[src/rtl/multicycle_ctrl_pkg.sv]
// mc_pkg: shared opcodes, state encodings, control codes and control-vector type for the multicycle controller
package mc_pkg;
  localparam logic [5:0] OP_RTYPE = 6'b000000;
  localparam logic [5:0] OP_LW    = 6'b100011;
  localparam logic [5:0] OP_SW    = 6'b101011;
  localparam logic [5:0] OP_BEQ   = 6'b000100;
  localparam logic [5:0] OP_J     = 6'b000010;
  localparam logic [5:0] OP_ADDI  = 6'b001000;
  localparam logic [1:0] ALU_ADD   = 2'b00;
  localparam logic [1:0] ALU_SUB   = 2'b01;
  localparam logic [1:0] ALU_FUNCT = 2'b10;
  localparam logic [1:0] SRCB_B     = 2'b00;
  localparam logic [1:0] SRCB_FOUR  = 2'b01;
  localparam logic [1:0] SRCB_IMM   = 2'b10;
  localparam logic [1:0] SRCB_IMMSH = 2'b11;
  localparam logic [1:0] PC_ALU    = 2'b00;
  localparam logic [1:0] PC_ALUOUT = 2'b01;
  localparam logic [1:0] PC_JUMP   = 2'b10;
  typedef enum logic [3:0] {
    FETCH    = 4'd0,
    DECODE   = 4'd1,
    R_EX     = 4'd2,
    R_WB     = 4'd3,
    MEM_ADDR = 4'd4,
    MEM_RD   = 4'd5,
    MEM_WB   = 4'd6,
    MEM_WR   = 4'd7,
    BEQ      = 4'd8,
    JUMP     = 4'd9,
    ADDI_EX  = 4'd10,
    ADDI_WB  = 4'd11
  } state_e;
  typedef struct packed {
    logic       pcwrite;
    logic       pcwritecond;
    logic       iord;
    logic       memread;
    logic       memwrite;
    logic       irwrite;
    logic       memtoreg;
    logic       regdst;
    logic       regwrite;
    logic       alusrca;
    logic [1:0] alusrcb;
    logic [1:0] aluop;
    logic [1:0] pcsource;
    logic       illegal;
  } ctrl_t;
  function automatic logic legal_op(input logic [5:0] op);
    return op == OP_RTYPE || op == OP_LW || op == OP_SW ||
           op == OP_BEQ || op == OP_J || op == OP_ADDI;
  endfunction
endpackage

[src/rtl/multicycle_ctrl_if.sv]
// multicycle_ctrl_if: IR opcode / memory handshake in, datapath control and retire count out
interface multicycle_ctrl_if #(parameter int CNT_W = 32);
  logic [5:0]       opcode;
  logic             mem_ready;
  logic             pcwrite;
  logic             pcwritecond;
  logic             iord;
  logic             memread;
  logic             memwrite;
  logic             irwrite;
  logic             memtoreg;
  logic             regdst;
  logic             regwrite;
  logic             alusrca;
  logic [1:0]       alusrcb;
  logic [1:0]       aluop;
  logic [1:0]       pcsource;
  logic             illegal;
  logic [CNT_W-1:0] retired;
  modport master (
    input  opcode, mem_ready,
    output pcwrite, pcwritecond, iord, memread, memwrite, irwrite, memtoreg,
           regdst, regwrite, alusrca, alusrcb, aluop, pcsource, illegal, retired
  );
  modport slave (
    output opcode, mem_ready,
    input  pcwrite, pcwritecond, iord, memread, memwrite, irwrite, memtoreg,
           regdst, regwrite, alusrca, alusrcb, aluop, pcsource, illegal, retired
  );
endinterface

[src/rtl/multicycle_ctrl_decode.sv]
// multicycle_ctrl_decode: combinational state -> control-vector table (Moore, plus mem_ready strobes)
module multicycle_ctrl_decode
  import mc_pkg::*;
(
  input  state_e     state,
  input  logic [5:0] opcode,
  input  logic       mem_ready,
  output ctrl_t      ctrl
);
  always_comb begin
    ctrl = '0;
    case (state)
      FETCH: begin
        ctrl.memread  = 1'b1;
        ctrl.alusrcb  = SRCB_FOUR;
        ctrl.irwrite  = mem_ready;
        ctrl.pcwrite  = mem_ready;
      end
      DECODE: begin
        ctrl.alusrcb = SRCB_IMMSH;
        ctrl.illegal = !legal_op(opcode);
      end
      R_EX: begin
        ctrl.alusrca = 1'b1;
        ctrl.alusrcb = SRCB_B;
        ctrl.aluop   = ALU_FUNCT;
      end
      R_WB: begin
        ctrl.regdst   = 1'b1;
        ctrl.regwrite = 1'b1;
      end
      MEM_ADDR, ADDI_EX: begin
        ctrl.alusrca = 1'b1;
        ctrl.alusrcb = SRCB_IMM;
      end
      MEM_RD: begin
        ctrl.memread = 1'b1;
        ctrl.iord    = 1'b1;
      end
      MEM_WB: begin
        ctrl.memtoreg = 1'b1;
        ctrl.regwrite = 1'b1;
      end
      MEM_WR: begin
        ctrl.memwrite = 1'b1;
        ctrl.iord     = 1'b1;
      end
      BEQ: begin
        ctrl.alusrca     = 1'b1;
        ctrl.aluop       = ALU_SUB;
        ctrl.pcwritecond = 1'b1;
        ctrl.pcsource    = PC_ALUOUT;
      end
      JUMP: begin
        ctrl.pcwrite  = 1'b1;
        ctrl.pcsource = PC_JUMP;
      end
      ADDI_WB: ctrl.regwrite = 1'b1;
      default: ;
    endcase
  end
endmodule

[src/rtl/multicycle_ctrl.sv]
// multicycle_ctrl: multi-cycle MIPS control FSM with memory-ready stalls and retired-instruction counter
module multicycle_ctrl
  import mc_pkg::*;
#(
  parameter int CNT_W = 32
) (
  input logic               clk,
  input logic               rst,
  multicycle_ctrl_if.master bus
);
  state_e           state, next;
  ctrl_t            ctrl, out;
  logic [CNT_W-1:0] retired;
  logic             retire;
  multicycle_ctrl_decode u_decode (
    .state    (state),
    .opcode   (bus.opcode),
    .mem_ready(bus.mem_ready),
    .ctrl     (ctrl)
  );
  always_ff @(posedge clk or posedge rst)
    if (rst) state <= FETCH;
    else     state <= next;
  always_comb begin
    next = FETCH;
    case (state)
      FETCH:    next = bus.mem_ready ? DECODE : FETCH;
      DECODE:   next = bus.opcode == OP_RTYPE ? R_EX :
                       (bus.opcode == OP_LW || bus.opcode == OP_SW) ? MEM_ADDR :
                       bus.opcode == OP_BEQ ? BEQ :
                       bus.opcode == OP_J ? JUMP :
                       bus.opcode == OP_ADDI ? ADDI_EX : FETCH;
      R_EX:     next = R_WB;
      MEM_ADDR: next = bus.opcode == OP_SW ? MEM_WR : MEM_RD;
      MEM_RD:   next = bus.mem_ready ? MEM_WB : MEM_RD;
      MEM_WR:   next = bus.mem_ready ? FETCH : MEM_WR;
      ADDI_EX:  next = ADDI_WB;
      default:  next = FETCH;
    endcase
  end
  // an instruction retires on the edge leaving its final state
  assign retire = state == R_WB || state == MEM_WB || state == BEQ || state == JUMP ||
                  state == ADDI_WB || (state == MEM_WR && bus.mem_ready);
  always_ff @(posedge clk or posedge rst)
    if (rst)         retired <= '0;
    else if (retire) retired <= retired + CNT_W'(1);
  // reset forces every control low, even the memread FETCH would otherwise drive
  assign out             = rst ? '0 : ctrl;
  assign bus.pcwrite     = out.pcwrite;
  assign bus.pcwritecond = out.pcwritecond;
  assign bus.iord        = out.iord;
  assign bus.memread     = out.memread;
  assign bus.memwrite    = out.memwrite;
  assign bus.irwrite     = out.irwrite;
  assign bus.memtoreg    = out.memtoreg;
  assign bus.regdst      = out.regdst;
  assign bus.regwrite    = out.regwrite;
  assign bus.alusrca     = out.alusrca;
  assign bus.alusrcb     = out.alusrcb;
  assign bus.aluop       = out.aluop;
  assign bus.pcsource    = out.pcsource;
  assign bus.illegal     = out.illegal;
  assign bus.retired     = retired;
endmodule

[src/flat_wrapper.sv]
// flat-port wrapper written by rule: the top's interface ports become plain ports
module multicycle_ctrl_flat import mc_pkg::*;
#(
  parameter int CNT_W = 32
)
  (clk, rst, bus_opcode, bus_mem_ready, bus_pcwrite, bus_pcwritecond, bus_iord, bus_memread, bus_memwrite, bus_irwrite, bus_memtoreg, bus_regdst, bus_regwrite, bus_alusrca, bus_alusrcb, bus_aluop, bus_pcsource, bus_illegal, bus_retired);
  multicycle_ctrl_if #(.CNT_W(CNT_W)) bus_i ();
  input logic clk;
  input logic rst;
  input wire logic [$bits(bus_i.opcode)-1:0] bus_opcode;
  input wire logic [$bits(bus_i.mem_ready)-1:0] bus_mem_ready;
  output wire logic [$bits(bus_i.pcwrite)-1:0] bus_pcwrite;
  output wire logic [$bits(bus_i.pcwritecond)-1:0] bus_pcwritecond;
  output wire logic [$bits(bus_i.iord)-1:0] bus_iord;
  output wire logic [$bits(bus_i.memread)-1:0] bus_memread;
  output wire logic [$bits(bus_i.memwrite)-1:0] bus_memwrite;
  output wire logic [$bits(bus_i.irwrite)-1:0] bus_irwrite;
  output wire logic [$bits(bus_i.memtoreg)-1:0] bus_memtoreg;
  output wire logic [$bits(bus_i.regdst)-1:0] bus_regdst;
  output wire logic [$bits(bus_i.regwrite)-1:0] bus_regwrite;
  output wire logic [$bits(bus_i.alusrca)-1:0] bus_alusrca;
  output wire logic [$bits(bus_i.alusrcb)-1:0] bus_alusrcb;
  output wire logic [$bits(bus_i.aluop)-1:0] bus_aluop;
  output wire logic [$bits(bus_i.pcsource)-1:0] bus_pcsource;
  output wire logic [$bits(bus_i.illegal)-1:0] bus_illegal;
  output wire logic [$bits(bus_i.retired)-1:0] bus_retired;
  assign bus_i.opcode = bus_opcode;
  assign bus_i.mem_ready = bus_mem_ready;
  assign bus_pcwrite = bus_i.pcwrite;
  assign bus_pcwritecond = bus_i.pcwritecond;
  assign bus_iord = bus_i.iord;
  assign bus_memread = bus_i.memread;
  assign bus_memwrite = bus_i.memwrite;
  assign bus_irwrite = bus_i.irwrite;
  assign bus_memtoreg = bus_i.memtoreg;
  assign bus_regdst = bus_i.regdst;
  assign bus_regwrite = bus_i.regwrite;
  assign bus_alusrca = bus_i.alusrca;
  assign bus_alusrcb = bus_i.alusrcb;
  assign bus_aluop = bus_i.aluop;
  assign bus_pcsource = bus_i.pcsource;
  assign bus_illegal = bus_i.illegal;
  assign bus_retired = bus_i.retired;
  multicycle_ctrl #(.CNT_W(CNT_W)) u_core (.clk(clk), .rst(rst), .bus(bus_i));
endmodule
[config.mk]
export PLATFORM = asap7
export DESIGN_NAME = multicycle_ctrl_flat
export DESIGN_NICKNAME = d
export VERILOG_FILES = /design/src/rtl/multicycle_ctrl_pkg.sv /design/src/rtl/multicycle_ctrl_if.sv /design/src/rtl/multicycle_ctrl_decode.sv /design/src/rtl/multicycle_ctrl.sv /design/src/flat_wrapper.sv
export SDC_FILE = /design/constraint.sdc
export NUM_CORES = 1
export LEC_CHECK = 0
export ABC_AREA = 1
export BUFFER_PORTS_ARGS = -buffer_cell BUFx4_ASAP7_75t_R
export CAP_MARGIN = 20
export CORE_UTILIZATION = 40
export CORNER = TC
export DETAILED_ROUTE_END_ITERATION = 16
export PLACE_DENSITY = 0.61
export SYNTH_ARGS = -nofsm -noshare
export SYNTH_HDL_FRONTEND = slang
export SYNTH_HIERARCHICAL = 1
export SYNTH_MINIMUM_KEEP_SIZE = 0
export SYNTH_SLANG_ARGS = --single-unit
[constraint.sdc]
# times in ps, capacitances in fF
create_clock -name clk -period 370 [get_ports clk]
set_input_delay 37 -clock clk [delete_from_list [all_inputs] [get_ports clk]]
set_output_delay 37 -clock clk [all_outputs]
set_load 1 [all_outputs]
==> results of run 1 <==
[state kept, by name, indices dropped and copies added (netlist names)]
| register | count |
|---|---|
| u_core/bus.retired | 32 |
| u_core/state | 4 |
[cells by family after synthesis]
group                     count (synthesis)  synth area share (%)
AOI/OAI and AO/OA                        25                  6.68
xor gates and xnor gates                 26                  10.1
buffers and inverters                    63                  8.25
other                                     1                 0.105
DFF                                      36                  32.7
and+or+nand+nor                         184                  42.2
[stage by stage]
| step | cell area, µm² | worst slack, ps | std cells |
|---|---|---|---|
| 2_1_floorplan | 43.2 | 84.2 | 370 |
| 3_3_place_gp | 50.9 | 39.5 | 499 |
| 3_5_place_dp | 50.9 | 31.9 | 499 |
| 4_1_cts | 51.5 | 21.1 | 507 |
| 5_1_grt | 51.5 | 9.34 | 507 |
| 6_report | 51.5 | 23.3 | 507 |
[placed cells by master (no fill, tap or decap), types with 3 or more instances in the layout]
master,netlist,final
AND2x2,32,32
AND3x1,13,13
AND3x2,4,4
AO21x1,4,4
AOI21x1,9,9
BUFx2,4,7
BUFx3,0,5
BUFx4,0,57
DFFASRHQNx1,36,36
INVx1,50,49
INVx2,5,6
NAND2x1,43,43
NAND3x1,7,7
NOR2x1,60,60
NOR2x2,7,7
NOR3x1,3,3
OA21x2,3,3
OAI21x1,6,6
OR3x1,6,6
TIEHIx1,1,36
XOR2x1,3,3
XOR2x2,22,22
[cell usage after synthesis]
| library cell | number | area (µm²) |
|---|---|---|
| OR2x2 | 2 | 0.175 |
| AND3x2 | 4 | 0.408 |
| AND2x4 | 2 | 0.292 |
| NAND2x1 | 43 | 3.76 |
| AO21x1 | 4 | 0.350 |
| AO22x1 | 1 | 0.131 |
| BUFx2 | 4 | 0.292 |
| AND3x1 | 13 | 1.14 |
| AND2x2 | 32 | 2.80 |
| INVx8 | 1 | 0.146 |
| TIEHIx1 | 1 | 0.0437 |
| NOR2x2 | 7 | 1.02 |
| NOR3x1 | 3 | 0.481 |
| BUFx6f | 1 | 0.146 |
| OAI21x1 | 6 | 0.700 |
| OR4x1 | 1 | 0.102 |
| AOI21x1 | 9 | 1.05 |
| INVx2 | 5 | 0.292 |
| OR3x1 | 6 | 0.525 |
| NAND3x1 | 7 | 1.12 |
| AOI22x1 | 1 | 0.146 |
| INVx1 | 50 | 2.19 |
| AO21x2 | 1 | 0.102 |
| AND5x1 | 1 | 0.117 |
| DFFASRHQNx1 | 36 | 13.6 |
| XOR2x2 | 22 | 3.53 |
| AND4x1 | 1 | 0.102 |
| NAND2x2 | 2 | 0.292 |
| BUFx12f | 1 | 0.262 |
| BUFx4f | 1 | 0.117 |
| XOR2x1 | 3 | 0.525 |
| NOR2x1 | 60 | 5.25 |
| OA21x2 | 3 | 0.306 |
| XNOR2x2 | 1 | 0.160 |
[cell type report]
cell class | count | area [µm²]
Fill cell | 592 | 49.9
Multi-Input combinational cell | 235 | 24.6
Sequential cell | 36 | 13.6
Timing Repair Buffer | 62 | 6.25
Inverter | 56 | 2.64
Tap cell | 74 | 2.16
Tie cell | 36 | 1.57
Clock buffer | 8 | 0.685
[final timing paths]
kind | cells after the start | slack (ps) | end | startpoint
max | 8 | 23 | bus_alusrcb[1] | u_core/state[1]
max in group asynchronous | 3 | 263 | u_core/bus.retired[11] | rst
max reg2reg | 8 | 31 | u_core/bus.retired[30] | u_core/state[0]
min | 2 | 13 | u_core/state[0] | rst
min reg2reg | 1 | 61 | u_core/bus.retired[12] | u_core/bus.retired[12]
min in group clk | 4 | 24 | u_core/state[1] | bus_opcode[2]
[per-layer routing]
layer | GRT usage (%) | routed length (µm)
M5 | 1.93 | 32
M6 | 0 | 0
M3 | 14.0 | 387
M7 | 0 | 0
M2 | 13.5 | 291
M4 | 1.98 | 45
[power groups by stage]
stage                     Sequential (mW)  Combinational [mW]  Clock (mW)
after floorplan                     0.139               0.226           0
after global placement              0.144               0.277           0
after detailed placement            0.144               0.278           0
after CTS                           0.141               0.279      0.0675
after global routing                0.142               0.290      0.0710
final                               0.141               0.275      0.0658
[worst max-delay path, stage by stage, from the launching register on]
cell	delay, ps
DFFASRHQNx1	87
INVx2	22
BUFx3	29
INVx2	14
AND2x2	26
NAND2x1	20
NAND2x1	11
AND2x2	21
BUFx4	26
==> metrics.csv, run 1 <==
stage,metric,value,unit
cells_and_area,fin_util,50.8,%
clock_network,cts_max_level,2,
floorplan,core_area,101,µm²
power_and_ir_drop,p_int,0.268,mW
power_and_ir_drop,power,0.482,mW
timing,skew,5.35,ps
power_and_ir_drop,p_clk_share,13.6,%
floorplan,rows,37,
power_and_ir_drop,seq_power_share,29.2,%
timing,rsz0062_at_grt,no,
floorplan,num_io_pins,58,
worst_setup_path,path_max_fanout,6,
logic_synthesis,synth_cells,335,
logic_synthesis,yosysUniqueCellTypes,34,
timing,post-route-min-period,347,ps
cells_and_area,fin_nets,441,
detailed_routing,final_antenna_net_count,0,
timing,slew_violations,0,
timing,setup_viol,0,
grt,grt.overflow.total,0,
clock_network,cts_buffers,5,
floorplan,die_width,12.2,µm
detailed_routing,drc_errors,0,
detailed_routing,totalWireLength,757,µm
logic_synthesis,ys_ff_latch,36,
cells_and_area,insertedDiodeCount,0,
grt,grtUsageTotal,6.47,%
clock_network,cts_hold_buf,0,
power_and_ir_drop,leakage,42.9,nW
clock_network,path_clk_slew,31,ps
detailed_routing,dr.pass1.iters,3,
timing,fin_crit_sh,93.7,%
power_and_ir_drop,p_switching,0.214,mW
detailed_routing,wl_per_cell,1.49,µm
clock_network,clk_path_buf_depth,2,
grt,grt_max_degree,35,
grt,grt_pass1_vias,2907,
logic_synthesis,syn_avg_cell_area,0.125,µm²
detailed_routing,vias,2863,
clock_network,cts_resized,0,
timing,fmax,2880,MHz
power_and_ir_drop,p_per_area,9350,nW/µm²
worst_setup_path,worst-setup-path-type,register to output pin,
detailed_routing,drt-initial-drc-count,36,
timing,hold_viol_final,0,
clock_network,clk_latency,53,ps
cells_and_area,areaGrowthSynthToFinish,23.6,%
worst_setup_path,required,333,ps
logic_synthesis,synth_area,41.7,µm²
power_and_ir_drop,switching_share,44.3,%
power_and_ir_drop,vdd_drop_max,0.00250,V
clock_network,cts_setup_buffers,0,
timing,tns,0,ps
worst_setup_path,crit_arrival,310,ps
logic_synthesis,yosysSeqAreaShare,32.7,%
placed_design,gp_congestion,0.547,
placed_design,port-buffer-count,57,
worst_setup_path,startpoint_type,register,
placed_design,dp_hpwl,626,µm
logic_synthesis,yosysWarnings,34,
timing,hold_slack,12.7,ps
clock_network,clock_sinks,36,
timing,relSlewSlack,60.2,%
grt,grt_pass1_wl,1.28,mm
detailed_routing,avgViaCountPerCell,5.65,
clock_network,cts_tree,built,
run_status,status,finished clean,
cells_and_area,drive_above_1_share,35.3,%
floorplan,dieArea,149,µm²
timing,tightestPinTransition,127,ps
floorplan,dieHeight,12.2,µm
min_path,hp-class,input pin to asynchronous set/reset pin,
floorplan,start_util,41.1,%
clock_network,cts_root_buf,BUFx2,
worst_setup_path,cp-end-kind,output pin,
job,max_cap_violations,0,
power_and_ir_drop,power_frac_comb,57.2,%
Note: power is estimated with default switching activity, not from simulation.
==> inputs of run 2 (changes only) <==
--- a/config.mk
+++ b/config.mk
@@ -6,14 +6,12 @@
 export NUM_CORES = 1
 export LEC_CHECK = 0
 export ABC_AREA = 1
-export BUFFER_PORTS_ARGS = -buffer_cell BUFx4_ASAP7_75t_R
 export CAP_MARGIN = 20
 export CORE_UTILIZATION = 40
 export CORNER = TC
 export DETAILED_ROUTE_END_ITERATION = 16
-export PLACE_DENSITY = 0.61
+export DONT_BUFFER_PORTS = 1
+export PLACE_DENSITY = 0.56
 export SYNTH_ARGS = -nofsm -noshare
 export SYNTH_HDL_FRONTEND = slang
-export SYNTH_HIERARCHICAL = 1
-export SYNTH_MINIMUM_KEEP_SIZE = 0
 export SYNTH_SLANG_ARGS = --single-unit
==> constraint.sdc (replaced) <==
# times in ps, capacitances in fF
create_clock -name clk -period 400 [get_ports clk]
set_input_delay 40 -clock clk [delete_from_list [all_inputs] [get_ports clk]]
set_output_delay 40 -clock clk [all_outputs]
set_load 1 [all_outputs]
==> metrics.csv, run 2 <==
stage,metric,value,unit
logic_synthesis,ys_async_sr_fraction,100,%
floorplan,die_width,11.9,µm
clock_network,path_clk_slew,34,ps
floorplan,rows,36,
timing,hold_slack,5.56,ps
cells_and_area,drive_above_1_share,20.9,%
worst_setup_path,cp-end-kind,register,
floorplan,core_area,95.5,µm²
worst_setup_path,critPathMostFrequentCell,NOR2x2,
logic_synthesis,yosysWarnings,1,
clock_network,cts_max_level,2,
grt,grt_pass1_wl,1.17,mm
clock_network,cts_resized,0,
cells_and_area,fill_cells,547,
detailed_routing,drt-initial-drc-count,71,
job,max_cap_violations,0,
placed_design,gp_congestion,0.546,
clock_network,cts_tree,built,
grt,grt.overflow.total,0,
logic_synthesis,syn_avg_cell_area,0.130,µm²
logic_synthesis,yosysSeqAreaShare,35.0,%
timing,post-route-min-period,344,ps
power_and_ir_drop,power,0.323,mW
logic_synthesis,synth_compound_area_share,6.51,%
timing,slew_violations,0,
timing,rsz0062_at_grt,no,
detailed_routing,wl_per_cell,1.75,µm
power_and_ir_drop,p_per_area,7440,nW/µm²
power_and_ir_drop,leakage,30.4,nW
clock_network,clock_sinks,36,
cells_and_area,largest_reg_flops,32,
worst_setup_path,required,439,ps
timing,tns,0,ps
logic_synthesis,ys_ff_latch,36,
logic_synthesis,synth_cells,300,
cells_and_area,layout_common_cells,"51 x INVx1, 49 x NOR2x1, 36 x DFFASRHQNx1, 36 x TIEHIx1, 34 x NAND2x1",
floorplan,start_util,40.8,%
logic_synthesis,synth-xor-area-share,11.3,%
worst_setup_path,slowest_stage,DFFASRHQNx1,
timing,setup_viol,0,
timing,skew,5.10,ps
min_path,hp-class,input pin to register,
logic_synthesis,yosysMostFrequentCell,INVx1,
logic_synthesis,synth_area,39.0,µm²
worst_setup_path,cpPeakStageDelay,101,ps
clock_network,clk_latency,54,ps
cells_and_area,areaGrowthSynthToFinish,11.3,%
cells_and_area,reg.largest.list,"u_core.bus.retired: 32 flops, u_core.state: 4 flops",
cells_and_area,mostFrequentLayoutCell,INVx1,
detailed_routing,drc_errors,0,
logic_synthesis,synth_top_cells_by_count,"52 x INVx1, 49 x NOR2x1, 36 x DFFASRHQNx1",
floorplan,dieHeight,11.9,µm
timing,hold_viol_final,0,
clock_network,cts_hold_buf,4,
clock_network,cts_setup_buffers,0,
cells_and_area,fin_nets,352,
detailed_routing,final_antenna_net_count,0,
worst_setup_path,startpoint_type,register,
floorplan,num_io_pins,58,
timing,fmax,2910,MHz
worst_setup_path,path_max_fanout,15,
detailed_routing,totalWireLength,727,µm
logic_synthesis,synth_fa_ha_area_share,0,%
detailed_routing,avgViaCountPerCell,5.96,
logic_synthesis,synth_comb_area_leader,simple AND/OR/NAND/NOR gates,
logic_synthesis,yosysUniqueCellTypes,25,
cells_and_area,stdcell_count,416,
logic_synthesis,synth_top_area_cell,DFFASRHQNx1,
placed_design,placed_cells,404,
cells_and_area,insertedDiodeCount,0,
worst_setup_path,path_cells,NOR2x2 -> NAND2x2 -> OAI21x1 -> NOR2x2 -> BUFx3 -> NOR2x1 -> XOR2x2,
grt,grt_max_degree,33,
logic_synthesis,synth_simple_gate_area_share,39.6,%
logic_synthesis,synthFlopType,DFFASRHQNx1,
clock_network,cts_root_buf,BUFx2,
placed_design,port-buffer-count,0,
timing,tightestPinTransition,126,ps
clock_network,cts_buffers,5,
logic_synthesis,netlist_top_cells_area,"DFFASRHQNx1 35%, NOR2x1 11%, XOR2x2 9.5%",
placed_design,dp_hpwl,590,µm
cells_and_area,regMostFlops,u_core.bus.retired,
timing,fin_crit_sh,85.9,%
clock_network,clk_path_buf_depth,2,
worst_setup_path,worst-setup-path-type,register to register,
worst_setup_path,crit_arrival,383,ps
run_status,status,finished clean,
grt,grtUsageTotal,6.68,%
grt,grt_pass1_vias,2390,
floorplan,dieArea,141,µm²
timing,relSlewSlack,60.7,%
detailed_routing,vias,2479,
logic_synthesis,synth_top_area_share,35.0,%
detailed_routing,dr.pass1.iters,2,
power_and_ir_drop,vdd_drop_max,0.00151,V
-- run 2: cell types whose count changed after synthesis, sizes merged, moves of 3 or more --
cell / previous run / this run
NAND3: 7 / 12
AND3: 17 / 21
AND4: 1 / 4
NAND2: 45 / 37
OAI21: 6 / 3
AND2: 34 / 15
NOR2: 67 / 59
OR3: 6 / 1
-- run 2: worst max-delay path: cells and delay by family (launching register included) --
family	cells	cell delay, ps
AND/OR/NAND/NOR	4	131
buffers and inverters	1	39
AO/OA/AOI/OAI	1	20
XOR/XNOR	1	34
flip-flops	1	101
-- run 2: worst paths after layout --
| kind | from | endpoint | slack, ps | cells after the start |
|---|---|---|---|---|
| worst max-delay path | u_core.state[1] | u_core.bus.retired[22] | 56 | 7 |
| max in group asynchronous | rst | u_core.bus.retired[10] | 295 | 3 |
| worst max register to register | u_core.state[1] | u_core.bus.retired[22] | 56 | 7 |
| worst min-delay path | bus_mem_ready | u_core.state[0] | 6 | 3 |
| min in group asynchronous | rst | u_core.bus.retired[5] | 7 | 2 |
| worst min register to register | u_core.bus.retired[3] | u_core.bus.retired[3] | 62 | 1 |
-- run 2: kinds of logic after synthesis --
logic type                after synthesis
AOI/OAI and AO/OA                      23
xor gates and xnor gates               27
buffers and inverters                  59
DFF                                    36
other                                   1
and+or+nand+nor                       154
-- run 2: metal layers --
| metal | routed length, µm | GRT usage (%) | vias to the layer above |
|---|---|---|---|
| M5 | 27 | 2.02 | 0 |
| M6 | 0 | 0 | 0 |
| M3 | 353 | 13.6 | 117 |
| M7 | 0 | 0 | - |
| M1 | - | - | 962 |
| M4 | 70 | 2.85 | 37 |
| M2 | 276 | 14.3 | 1363 |
-- run 2: where the power goes --
| part | switching (mW) | internal, mW |
|---|---|---|
| combinational | 0.0886 | 0.0510 |
| clock | 0.0379 | 0.0305 |
| sequential | 0.0180 | 0.0967 |
-- run 2: final cells by class --
| cell class | instances | area, µm² | area share (%) |
|---|---|---|---|
| multi-input combinational | 204 | 22.4 | 51.6 |
| sequential | 36 | 13.6 | 31.5 |
| inverter | 54 | 2.42 | 5.58 |
| tap | 72 | 2.10 | 4.84 |
| tie | 36 | 1.57 | 3.63 |
| clock buffer | 7 | 0.714 | 1.65 |
| timing repair buffer | 6 | 0.467 | 1.08 |
| clock inverter | 1 | 0.0729 | 0.168 |
-- run 2: through the flow --
stage          cell area, µm²  worst slack (ps)  util [%]
2_1_floorplan            40.5               107         -
3_3_place_gp             42.3              63.9      44.3
3_5_place_dp             42.3              59.4      44.3
4_1_cts                  43.4              54.8      45.4
5_1_grt                  43.4              43.0      45.4
6_report                 43.4              56.2      45.4
==> inputs of run 3 (changes only) <==
--- a/config.mk
+++ b/config.mk
@@ -9,9 +9,10 @@
 export CAP_MARGIN = 20
 export CORE_UTILIZATION = 40
 export CORNER = TC
+export CTS_CLUSTER_SIZE = 30
 export DETAILED_ROUTE_END_ITERATION = 16
 export DONT_BUFFER_PORTS = 1
-export PLACE_DENSITY = 0.56
+export PLACE_DENSITY = 0.69
 export SYNTH_ARGS = -nofsm -noshare
 export SYNTH_HDL_FRONTEND = slang
 export SYNTH_SLANG_ARGS = --single-unit
==> metrics.csv, run 3 (synthesis gave the netlist of run 2 again) <==
stage,metric,value,unit
cells_and_area,layout_common_cells,"51 x INVx1, 49 x NOR2x1, 36 x DFFASRHQNx1, 36 x TIEHIx1, 34 x NAND2x1",
clock_network,cts_resized,0,
timing,tightestPinTransition,108,ps
clock_network,clk_latency,55,ps
clock_network,clk_path_buf_depth,2,
floorplan,start_util,40.8,%
cells_and_area,fin_util,45.6,%
worst_setup_path,crit_arrival,382,ps
cells_and_area,insertedDiodeCount,0,
timing,rsz0062_at_grt,no,
timing,tns,0,ps
job,max_cap_violations,0,
floorplan,num_io_pins,58,
worst_setup_path,required,437,ps
cells_and_area,mostFrequentLayoutCell,INVx1,
clock_network,cts_max_level,2,
run_status,status,finished clean,
cells_and_area,fin_nets,354,
timing,post-route-min-period,345,ps
placed_design,dp_hpwl,576,µm
floorplan,rows,36,
worst_setup_path,critPathMostFrequentCell,NOR2x2,
grt,grt_max_degree,36,
floorplan,dieHeight,11.9,µm
clock_network,path_clk_slew,35,ps
timing,fin_crit_sh,86.3,%
worst_setup_path,r2r-end,u_core.bus.retired[6],
worst_setup_path,slowest_stage,DFFASRHQNx1,
cells_and_area,areaGrowthSynthToFinish,11.9,%
clock_network,clock_sinks,36,
detailed_routing,wl_per_cell,1.69,µm
detailed_routing,final_antenna_net_count,0,
worst_setup_path,rrSetupSlack,55,ps
detailed_routing,totalWireLength,708,µm
timing,skew,6.39,ps
worst_setup_path,r2r_cells,7,
detailed_routing,m2_length,248,µm
cells_and_area,reg.largest.list,"u_core.bus.retired: 32 flops, u_core.state: 4 flops",
floorplan,die_width,11.9,µm
timing,setup_viol,0,
detailed_routing,dr_wl_m4,69,µm
worst_setup_path,startpoint_type,register,
clock_network,cts_root_buf,BUFx2,
power_and_ir_drop,vdd_drop_max,0.00197,V
power_and_ir_drop,power,0.329,mW
grt,grt.overflow.total,0,
placed_design,gp_congestion,0.528,
detailed_routing,dr.pass1.iters,2,
placed_design,placed_cells,404,
timing,slew_violations,0,
grt,grtUsageTotal,6.53,%
cells_and_area,regMostFlops,u_core.bus.retired,
power_and_ir_drop,leakage,30.8,nW
min_path,min_to,u_core.state[1],
clock_network,cts_tree,built,
min_path,worstHoldStart,bus_mem_ready,
worst_setup_path,r2r_start,u_core.state[1],
detailed_routing,avgViaCountPerCell,5.80,
clock_network,cts_buffers,5,
detailed_routing,drt-initial-drc-count,32,
cells_and_area,largest_reg_flops,32,
min_path,holdPathStages,3,
detailed_routing,m3_length,357,µm
clock_network,cts_setup_buffers,0,
worst_setup_path,worst-setup-path-type,register to register,
floorplan,core_area,95.5,µm²
worst_setup_path,cp-end-kind,register,
timing,fmax,2900,MHz
cells_and_area,drive_above_1_share,21.4,%
clock_network,cts_hold_buf,5,
worst_setup_path,cpPeakStageDelay,102,ps
floorplan,dieArea,141,µm²
timing,relSlewSlack,66.2,%
detailed_routing,vias,2426,
timing,hold_slack,6.21,ps
power_and_ir_drop,p_per_area,7540,nW/µm²
grt,grt_pass1_vias,2419,
cells_and_area,fill_cells,531,
min_path,hp-class,input pin to register,
grt,grt_pass1_wl,1.15,mm
timing,hold_viol_final,0,
placed_design,port-buffer-count,0,
cells_and_area,stdcell_count,418,
detailed_routing,drc_errors,0,
worst_setup_path,path_max_fanout,16,
worst_setup_path,path_cells,NOR2x2 -> NAND2x2 -> OAI21x1 -> NOR2x2 -> NOR2x2 -> NAND2x2 -> XOR2x1,
[run 3: cell types whose count changed in the layout (fill, tap and decap cells not counted), sizes merged]
cell,previous run,this run
BUF,13,15
[run 3: worst max-delay path by stage]
stage / startpoint / end / slack, ps / cells past startpoint
floorplan: u_core.state[0] / u_core.bus.retired[17] / 107 / 8
global placement: u_core.state[1] / u_core.bus.retired[6] / 61 / 7
detailed placement: u_core.state[1] / u_core.bus.retired[6] / 55 / 7
CTS: u_core.state[1] / u_core.bus.retired[6] / 53 / 7
global route: u_core.state[1] / u_core.bus.retired[6] / 35 / 7
finish: u_core.state[1] / u_core.bus.retired[6] / 55 / 7
[run 3: worst max-delay path, delay by kind of cell, from the launching register on]
kind	cells	cell delay (ps)
and+or+nand+nor	5	180
DFF	1	102
xor gates and xnor gates	1	22
AOI/OAI and AO/OA	1	19
[run 3: where the power goes]
part,switching [mW],internal (mW),total [mW]
logic,0.0893,0.0513,0.141
registers,0.0178,0.0967,0.114
clock network,0.0385,0.0352,0.0737
total,0.145,0.183,0.329
[run 3: per-stage QoR]
step           worst slack, ps  area [µm²]
2_1_floorplan              107        40.5
3_3_place_gp              61.5        42.3
3_5_place_dp              54.8        42.3
4_1_cts                   52.7        43.5
5_1_grt                   34.7        43.6
6_report                  54.6        43.6
[run 3: layout make-up]
class / instances / area [µm²] / area share, %
clock buffer: 7 / 0.773 / 1.77
clock inverter: 1 / 0.102 / 0.234
inverter: 54 / 2.42 / 5.55
multi-input combinational: 204 / 22.4 / 51.3
sequential: 36 / 13.6 / 31.3
tap: 72 / 2.10 / 4.82
tie: 36 / 1.57 / 3.61
timing repair buffer: 8 / 0.612 / 1.40
[run 3: layer usage]
layer  up-vias  global-route usage [%]  part of all wire (%)
M7           -                       0                     0
M6           0                       0                     0
M5           0                    1.90                   4.7
M4          41                    3.29                   9.7
M3         111                    13.7                    50
M2        1311                    13.0                    35
M1         963                       -                     -
